`src/rtl/servo_sequencer.sv`:
```
// Servo duty-cycle setpoint controller: manual nudges or automatic waypoint sweep,
// with the setpoint slewed toward its target one bounded step per PWM period.
module servo_sequencer #(
    parameter logic [31:0] MIN_DC        = 32'd50_000,
    parameter logic [31:0] MAX_DC        = 32'd100_000,
    parameter logic [31:0] CENTER_DC     = 32'd75_000,
    parameter logic [31:0] STEP          = 32'd2_500,
    parameter logic [31:0] SLEW          = 32'd500,
    parameter logic [31:0] WP0           = 32'd50_000,
    parameter logic [31:0] WP1           = 32'd100_000,
    parameter logic [31:0] WP2           = 32'd75_000,
    parameter logic [31:0] WP3           = 32'd62_500,
    parameter logic [31:0] DWELL_PERIODS = 32'd10
) (
    input  logic        clk_div,
    input  logic        rst,
    input  logic        period_start,
    input  logic        inc_pulse,
    input  logic        dec_pulse,
    input  logic        start,
    input  logic        stop,
    output logic [31:0] dc,
    output logic [31:0] target,
    output logic        busy,
    output logic        at_target,
    output logic [1:0]  wp_idx,
    output logic [1:0]  state_o
);

    typedef enum logic [1:0] {
        MANUAL     = 2'd0,
        AUTO_MOVE  = 2'd1,
        AUTO_DWELL = 2'd2
    } state_t;

    state_t      state_q, state_d;
    logic [31:0] dc_q, dc_d;
    logic [31:0] target_q, target_d;
    logic [31:0] dwell_q, dwell_d;
    logic [1:0]  wp_q, wp_d;
    logic        busy_q;
    logic        at_target_q;

    function automatic logic [31:0] clamp(input logic [31:0] v);
        if (v < MIN_DC)      return MIN_DC;
        else if (v > MAX_DC) return MAX_DC;
        else                 return v;
    endfunction

    function automatic logic [31:0] wp_val(input logic [1:0] idx);
        case (idx)
            2'd0:    return clamp(WP0);
            2'd1:    return clamp(WP1);
            2'd2:    return clamp(WP2);
            default: return clamp(WP3);
        endcase
    endfunction

    // Differences are only formed after the comparison, so nothing wraps.
    function automatic logic [31:0] slew_step(input logic [31:0] d, input logic [31:0] t);
        if (t > d)      return ((t - d) < SLEW) ? t : d + SLEW;
        else if (t < d) return ((d - t) < SLEW) ? t : d - SLEW;
        else            return d;
    endfunction

    always_comb begin
        state_d  = state_q;
        dc_d     = dc_q;
        target_d = target_q;
        dwell_d  = dwell_q;
        wp_d     = wp_q;

        if (period_start) dc_d = slew_step(dc_q, target_q);

        case (state_q)
            MANUAL: begin
                if (start && !stop) begin
                    state_d  = AUTO_MOVE;
                    wp_d     = 2'd0;
                    target_d = wp_val(2'd0);
                end else if (inc_pulse && !dec_pulse) begin
                    target_d = (target_q >= MAX_DC - STEP) ? MAX_DC : target_q + STEP;
                end else if (dec_pulse && !inc_pulse) begin
                    target_d = (target_q <= MIN_DC + STEP) ? MIN_DC : target_q - STEP;
                end
            end
            AUTO_MOVE: begin
                if (stop) begin
                    state_d  = MANUAL;
                    target_d = dc_q;
                    dwell_d  = '0;
                end else begin
                    target_d = wp_val(wp_q);
                    if (period_start && (dc_q == target_q)) begin
                        state_d = AUTO_DWELL;
                        dwell_d = DWELL_PERIODS;
                    end
                end
            end
            AUTO_DWELL: begin
                if (stop) begin
                    state_d  = MANUAL;
                    target_d = dc_q;
                    dwell_d  = '0;
                end else if (period_start) begin
                    if (dwell_q <= 32'd1) begin
                        wp_d     = wp_q + 2'd1;
                        target_d = wp_val(wp_q + 2'd1);
                        state_d  = AUTO_MOVE;
                        dwell_d  = '0;
                    end else begin
                        dwell_d = dwell_q - 32'd1;
                    end
                end
            end
            default: state_d = MANUAL;
        endcase
    end

    always_ff @(posedge clk_div or posedge rst) begin
        if (rst) begin
            state_q     <= MANUAL;
            dc_q        <= CENTER_DC;
            target_q    <= CENTER_DC;
            dwell_q     <= '0;
            wp_q        <= 2'd0;
            busy_q      <= 1'b0;
            at_target_q <= 1'b1;
        end else begin
            state_q     <= state_d;
            dc_q        <= dc_d;
            target_q    <= target_d;
            dwell_q     <= dwell_d;
            wp_q        <= wp_d;
            // Status flags deliberately lag the state and setpoint by one cycle.
            busy_q      <= (state_q != MANUAL);
            at_target_q <= (dc_q == target_q);
        end
    end

    assign dc        = dc_q;
    assign target    = target_q;
    assign busy      = busy_q;
    assign at_target = at_target_q;
    assign wp_idx    = wp_q;
    assign state_o   = state_q;

endmodule

```
`config.mk`:
```
export PLATFORM = ihp-sg13g2
export DESIGN_NAME = servo_sequencer
export DESIGN_NICKNAME = d
export VERILOG_FILES = /design/src/rtl/servo_sequencer.sv
export SDC_FILE = /design/constraint.sdc
export NUM_CORES = 1
export LEC_CHECK = 0
export BUFFER_PORTS_ARGS = -buffer_cell sg13g2_buf_4
export CAP_MARGIN = 20
export CELL_PAD_IN_SITES_DETAIL_PLACEMENT = 1
export CELL_PAD_IN_SITES_GLOBAL_PLACEMENT = 1
export CORE_UTILIZATION = 52
export CTS_CLUSTER_SIZE = 5
export DETAILED_ROUTE_END_ITERATION = 7
export PLACE_DENSITY_LB_ADDON = 0.1
export SYNTH_ARGS = -nofsm -noshare
export SYNTH_HDL_FRONTEND = slang
export SYNTH_SLANG_ARGS = --single-unit
export TNS_END_PERCENT = 1
```
`constraint.sdc`:
```
create_clock -name clk_div -period 4.69 [get_ports clk_div]
set_input_delay 0 -clock clk_div [delete_from_list [all_inputs] [get_ports clk_div]]
set_output_delay 0 -clock clk_div [all_outputs]
set_load 0.01 [all_outputs]
```
==> results by group, run 1 <==
Job
  – Max_cap viols: 0

Logic synthesis
  – Top FF cell, synth: dfrbpq_1
  – Commonest cells in the netlist: o21ai_1 (215), nand2_1 (173), nor2_1 (163)
  – Top cells by area, synth: dfrbpq_1 (22%), o21ai_1 (8.6%), nand2_1 (5.5%), a21oi_1 (5.4%), nor2_1 (5.2%)
  – Syn_nets: 1,951
  – Synth cell types: 37
  – Synthesis Warnings: 1
  – Most numerous cell in the Yosys netlist: o21ai_1
  – Top-area cell type share of the netlist area: a little over a fifth
  – Flops & latches, synth: between 100 and 150
  – Mapped Avg Cell Area: 11.71 sq um
  – Mapped cell area: 22,760 sq um
  – Post-synthesis sequential area ratio: 21.96%
  – Cell taking the most area after synthesis: dfrbpq_1
  – Mapped Cells: 1,944

Route
  – WL Metal4: ~4300 um
  – Drt first pass iters: 5
  – Post-Route WL: 66,640 um
  – DRC Markers: 0
  – Via count: 14,340
  – Antenna Nets Post-Route: 0
  – WL Metal3: 30,090 um
  – Routed len/inst: between 30 and 40 um
  – Via density per instance: about 7.4
  – Initial DRC Count: 1,156
  – DRT Metal2 WL: about 32,000 um

CTS
  – CTS Hold Bufs: 0
  – TritonCTS Buffers: 17
  – Clk slew on worst S/H paths: 0.03 ns
  – CTS tree: done
  – Clk root buf: buf_8
  – Post-CTS sizing: 0
  – # H-tree levels: 4
  – Post-CTS setup buffer count: 0
  – CTS sink count: 102
  – Clock tree buffer depth: 2
  – Clock Latency Late Sink: 0.31 ns

Timing
  – Final min period: between 3 and 4 ns
  – Setup TNS: 0 ns
  – RSZ-0062 raised after global routing: false
  – Max-fanout violation count: 1
  – Least-Margin Pin Slew: 0.4877 ns
  – Crit share post-route: 78.17%
  – Final clock skew: 0.01272 ns
  – Maximum clock frequency: 272.8 MHz
  – PnR worst setup slack: 1.024 ns
  – Worst hold slack: ~0.029 ns
  – Max Slew Vio Count: 0
  – Rel. slew slack: ~80%
  – Fin. Hold Viols: 0
  – Final setup viols: 0

Place
  – Post-DP HPWL: 54,780 um
  – Setup WS pre-CTS: between 1 and 1.5 ns
  – Placed Cells incl. Taps: approximately 1,900
  – DP Area: 22,600 sq um
  – Port Buffers: 76
  – GPL Wtd Cong: between 0.5 and 0.6

Critical path
  – Critical path's slowest cell: nand4_1
  – Startpoint types: register
  – Crit-path max cell delay: 0.47 ns
  – CP Capture Type: register
  – CP Cell Sequence: buf_1, xnor2_1, nand4_1, nor4_1, nor2b_1, o21ai_1, nand3_1, a221oi_1, nor4_1, and4_1, a21oi_2, nor3_2, buf_1, nor2b_1, nor4_1
  – Critical Path RT: approximately 4.9 ns
  – Buf/Inv on CP: 2
  – Worst Path Class, Setup: register to register
  – Critical Path Most Common Cell: nor4_1
  – CP top delay family: simple AND/OR/NAND/NOR gates
  – CP max FO: 8
  – Critical Path AT: 3.84 ns

Floorplanning
  – N_taps: 0
  – Area of the core: around 43,000 sq um
  – Die width: 244.2 um
  – Total Die Area: 59,630 sq um
  – Starting Density: roughly 53%
  – Row cnt: 54
  – Die Y: 244.2 um
  – Top Ports: 77

Global routing
  – Largest net degree at the start of global routing: 17
  – All-layer global routing usage: between 10% and 20%
  – Vias in the first global route: 14,330
  – Initial antenna violation count: 0
  – First-pass GRT wire length: 102,300 um
  – Grt ovf: 0

Outcome
  – Outcome: finished with violations
  – Violated checks: max-fanout violations

Power and ir drop
  – Worst IR drop on VDD: 7.483 mV
  – Leak Pwr: between 1000 and 1500 nW
  – Power Dens Cells: 327.4 nW/um^2
  – Tot Pwr: 7.661 mW

Min path
  – HP Class: primary input to register

Layout
  – Share of cells above drive strength 1: 6.047%
  – Synth-to-layout area growth: 2.838%
  – Multi-input gate area: 14,990 sq um
  – Antenna cells: 0
  – Fin nets: 1,934
  – Finished Cell Area: ~23,000 sq um
  – Fillers: 3,246
  – Post-Layout Cell Count: 1,935
  – FF+latch area: 4997 sq um
  – Final Util: 54.91%
[cell families after synthesis]
logic type	synth area share (%)
multiplexers	2.073
flip-flops	21.96
buffers and inverters	12.18
AO/OA/AOI/OAI	23.09
AND/OR/NAND/NOR	34.82
XOR/XNOR	5.869
[layer usage]
layer / vias to the layer above / GRT usage [%] / share of wire (%)
Metal1: 6764 / - / -
Metal2: 6906 / 35.54 / 48
Metal3: 649 / 23.65 / 45
Metal4: 17 / 0.9869 / 6.5
Metal5: - / 0 / 0.19
[worst paths after layout]
path                                  start     endpoint  slack, ns  depth (start not counted)
worst max-delay path                 dc[14]       dc[11]       1.02                         15
worst min-delay path                   stop   state_o[0]       0.03                          3
worst max register to register       dc[14]       dc[11]       1.02                         15
worst min register to register  dwell_q[31]  dwell_q[31]       0.29                          2
max in group asynchronous               rst        dc[6]       3.62                          7
min in group asynchronous               rst   target[28]       0.12                          3
[layout by cell type (no fill, tap or decap), types with 21 or more instances in the layout]
cell / Yosys / layout
a21o_1: 41 / 41
a21oi_1: 135 / 135
a221oi_1: 59 / 59
a22oi_1: 62 / 62
and2_1: 43 / 43
buf_1: 135 / 149
buf_4: 23 / 76
dfrbpq_1: 102 / 102
inv_1: 79 / 89
mux2_1: 26 / 26
nand2_1: 173 / 173
nand2b_1: 85 / 85
nand3_1: 66 / 66
nand4_1: 43 / 43
nor2_1: 163 / 163
nor2b_1: 72 / 72
nor3_1: 81 / 81
nor4_1: 34 / 34
o21ai_1: 215 / 215
or2_1: 21 / 21
xnor2_1: 65 / 65
xor2_1: 27 / 27
[report_power, final]
group	switching [mW]	internal (mW)
logic	3.22	1.80
clock network	0.290	0.518
registers	0.278	1.55
[worst reg2reg max path: cells and delay by family, from the launching register on]
kind | cells | stage delay [ns]
XOR/XNOR | 1 | 0.30
flip-flops | 1 | 0.23
buffers and inverters | 2 | 0.44
AO/OA/AOI/OAI | 3 | 0.35
AND/OR/NAND/NOR | 9 | 2.22
[state kept, by name, summed over array words and instances, names as in the netlist]
| name | count |
|---|---|
| at_target | 1 |
| dwell_q | 32 |
| wp_idx | 2 |
| busy | 1 |
| dc | 32 |
| state_o | 2 |
| target | 32 |
[cell type report]
| class | instances | share of cell area, % |
|---|---|---|
| multi-input cells | 1502 | 64.04 |
| flip-flops and latches | 102 | 21.35 |
| repair buffers | 225 | 9.335 |
| clock buffers | 17 | 3.202 |
| clock inverters | 10 | 0.2326 |
| inverters | 79 | 1.837 |
(Power assumes the default switching activity.)
==> inputs of run 2 (changes only) <==
--- a/config.mk
+++ b/config.mk
@@ -9,7 +9,7 @@
 export CAP_MARGIN = 20
 export CELL_PAD_IN_SITES_DETAIL_PLACEMENT = 1
 export CELL_PAD_IN_SITES_GLOBAL_PLACEMENT = 1
-export CORE_UTILIZATION = 52
+export CORE_UTILIZATION = 44
 export CTS_CLUSTER_SIZE = 5
 export DETAILED_ROUTE_END_ITERATION = 7
 export PLACE_DENSITY_LB_ADDON = 0.1
==> constraint.sdc (replaced) <==
create_clock -name clk_div -period 3.05 [get_ports clk_div]
set_input_delay 0 -clock clk_div [delete_from_list [all_inputs] [get_ports clk_div]]
set_output_delay 0 -clock clk_div [all_outputs]
set_load 0.01 [all_outputs]
==> run 2 against run 1 <==
Against the previous run:
- the run still ends with max-fanout violations unresolved
- sequential power increased by 55%
- register-to-register slack got worse by 0.93 ns
- setup slack got worse by 0.93 ns
- via count increased by 3.3%
- global-route usage decreased by 1.3 points
- combinational power increased by 67%
- core utilization decreased by 6.2 points
- sequential cell count unchanged
==> results by group, run 2 (synthesis gave the netlist of run 1 again) <==
Outcome
  – Outcome: finished with violations
  – Violated checks: max-fanout violations

Route
  – Routed len/inst: 34.75 um (+0.91%)
  – Drt first pass iters: 5 (unchanged)
  – Via density per instance: 7.151 (-3.5%)
  – DRC Markers: 0 (unchanged)
  – Antenna Nets Post-Route: 0 (unchanged)
  – Post-Route WL: 71,980 um (+8.0%)
  – Initial DRC Count: 1,158 (+0.17%)
  – Via count: 14,810 (+3.3%)

Power and ir drop
  – Leak Pwr: 1520 nW (+38%)
  – Tot Pwr: 12.46 mW (+63%)
  – Proportion of power drawn by combinational gates: 67.3% (+1.8 points)
  – Switching part of the total: 49.04% (-0.36 points)
  – Reg power frac: 22.7% (-1.2 points)
  – Worst IR drop on VDD: 7.628 mV (+1.9%)
  – Clk pwr share: 10.0% (-0.6 points)
  – Cell-internal power: 6.349 mW (+64%)
  – Power Dens Cells: 505.2 nW/um^2 (+54%)
  – Switch Pwr: 6.111 mW (+61%)

Critical path
  – CP max FO: 8 (unchanged)
  – Worst Path Class, Setup: register to register
  – Startpoint types: register
  – Critical Path AT: 3.14 ns (-0.70 ns)
  – CP Capture Type: register
  – Critical Path RT: 3.22 ns (-1.65 ns)

Place
  – GPL Wtd Cong: 0.5485 (+4.1%)
  – Post-DP HPWL: 59,960 um (+9.5%)
  – Port Buffers: 76 (unchanged)
  – Setup WS pre-CTS: 0.0002973 ns (-1.115 ns)

Timing
  – Final clock skew: 0.009529 ns (-0.003193 ns)
  – Max-fanout violation count: 1 (unchanged)
  – Maximum clock frequency: 337.8 MHz (+24%)
  – Final min period: 2.960 ns (-0.7059 ns)
  – Fin. Hold Viols: 0 (unchanged)
  – Crit share post-route: 97.06% (+19 points)
  – PnR worst setup slack: 0.08963 ns (-0.9341 ns)
  – Max Slew Vio Count: 0 (unchanged)
  – Least-Margin Pin Slew: 0.4963 ns (+0.008659 ns)
  – RSZ-0062 raised after global routing: true
  – Final setup viols: 0 (unchanged)
  – Rel. slew slack: 80.21% (-0.35 points)

Layout
  – Final Util: 48.72% (-6.2 points)
  – Synth-to-layout area growth: 8.396%
  – Most frequent cells in the layout: buf_1 (252), o21ai_1 (215), nand2_1 (173)
  – Antenna cells: 0 (unchanged)
  – Share of cells above drive strength 1: 8.015% (+2.0 points)
  – Most common cell after layout, fill and taps aside: buf_1
  – Fin nets: 2,070 (+7.0%)

CTS
  – CTS tree: done
  – # H-tree levels: 4 (unchanged)
  – Clock Latency Late Sink: 0.30 ns (about the same)
  – Clk root buf: buf_8
  – Clock tree buffer depth: 2 (unchanged)
  – CTS sink count: 102 (unchanged)
  – TritonCTS Buffers: 17 (unchanged)
  – Clk slew on worst S/H paths: 0.03 ns (about the same)

Floorplanning
  – Top Ports: 77 (unchanged)
  – Starting Density: 44.94% (-8.5 points)
  – N_taps: 0 (unchanged)
  – Die Y: 262.4 um (+7.5%)
  – Total Die Area: 68,860 sq um (+15%)
  – Die width: 262.4 um (+7.5%)
  – Row cnt: 59 (+9.3%)
  – Area of the core: 50,630 sq um (+19%)

Job
  – Max_cap viols: 0 (unchanged)

Global routing
  – Grt ovf: 0 (unchanged)
  – All-layer global routing usage: 13.40% (-1.3 points)
  – Largest net degree at the start of global routing: 17 (unchanged)
  – Vias in the first global route: 14,770 (+3.1%)
  – First-pass GRT wire length: 107,200 um (+4.8%)
  – Initial antenna violation count: 0 (unchanged)

Min path
  – HP Class: primary input to register
-- run 2: changes by cell type in the layout (fill, tap and decap cells not counted), moves of 4 or more --
cell / previous run / this run
dfrbpq_2: 0 / 4
buf_4: 76 / 81
buf_1: 149 / 252
buf_2: 0 / 20
buf_8: 1 / 8
dfrbpq_1: 102 / 98
-- run 2: what timing repair did --
action	CTS	global route
setup endpoints to repair	12	37
resized for setup	0	25
endpoints found under the hold margin	3	0
setup buffers	1	27
pin swaps	1	20
hold buffers	1	0
-- run 2: layout make-up --
class	instances	area (sq um)
Clock buffer	17	749.3
Inverter	79	430.0
Timing Repair Buffer	361	3368
Multi-Input combinational cell	1502	15060
Clock inverter	10	54.43
Fill cell	3862	25970
Sequential cell	102	5004
-- run 2: worst paths after layout --
check / startpoint / endpoint / slack, ns / depth (start not counted)
setup / recovery: target[2] / dc[12] / 0.09 / 18
hold / removal: period_start / state_o[1] / 0.03 / 4
setup reg to reg: target[2] / dc[12] / 0.09 / 18
hold reg to reg: dwell_q[31] / dwell_q[31] / 0.27 / 2
max in group asynchronous: rst / target[9] / 2.15 / 5
min in group asynchronous: rst / dwell_q[14] / 0.04 / 2
-- run 2: worst max-delay path: stages, from the launching register on --
cell	delay [ns]
dfrbpq_1	0.29
nand2b_1	0.14
and3_1	0.17
a22oi_1	0.14
buf_1	0.15
a21o_1	0.19
o21ai_1	0.16
buf_4	0.15
nand2b_1	0.07
mux2_1	0.14
nor4_1	0.22
and4_2	0.27
a21oi_2	0.08
buf_4	0.11
buf_4	0.10
buf_2	0.12
a21oi_1	0.12
nand2_1	0.11
a22oi_1	0.08
-- run 2: routing by layer --
layer   routed length (um)  GRT usage, %  share of wire (%)
Metal3               32620         21.72                 45
Metal5                  38             0              0.053
Metal4                4245        0.8632                5.9
Metal2               35070         32.11                 49
-- run 2: power by group through the flow --
stage / registers, mW / clock network (mW) / logic (mW)
final: 2.83 / 1.25 / 8.38
after global routing: 2.89 / 1.30 / 9.09
after CTS: 2.83 / 1.26 / 8.03
after detailed placement: 2.84 / 0 / 7.97
after global placement: 2.81 / 0 / 7.86
after floorplan: 2.57 / 0 / 5.77
-- run 2: metrics by stage --
| stage | std cells | hold slack, ns | area (sq um) | TNS (ns) |
|---|---|---|---|---|
| floorplan | 1944 | 0.1673 | 22760 | 0 |
| global placement | 2015 | 0.1746 | 23500 | 0 |
| detailed placement | 2015 | 0.1658 | 23500 | 0 |
| CTS | 2044 | 0.02079 | 24330 | 0 |
| global route | 2071 | 0.02516 | 24670 | -0.1370 |
| finish | 2071 | 0.02821 | 24670 | 0 |
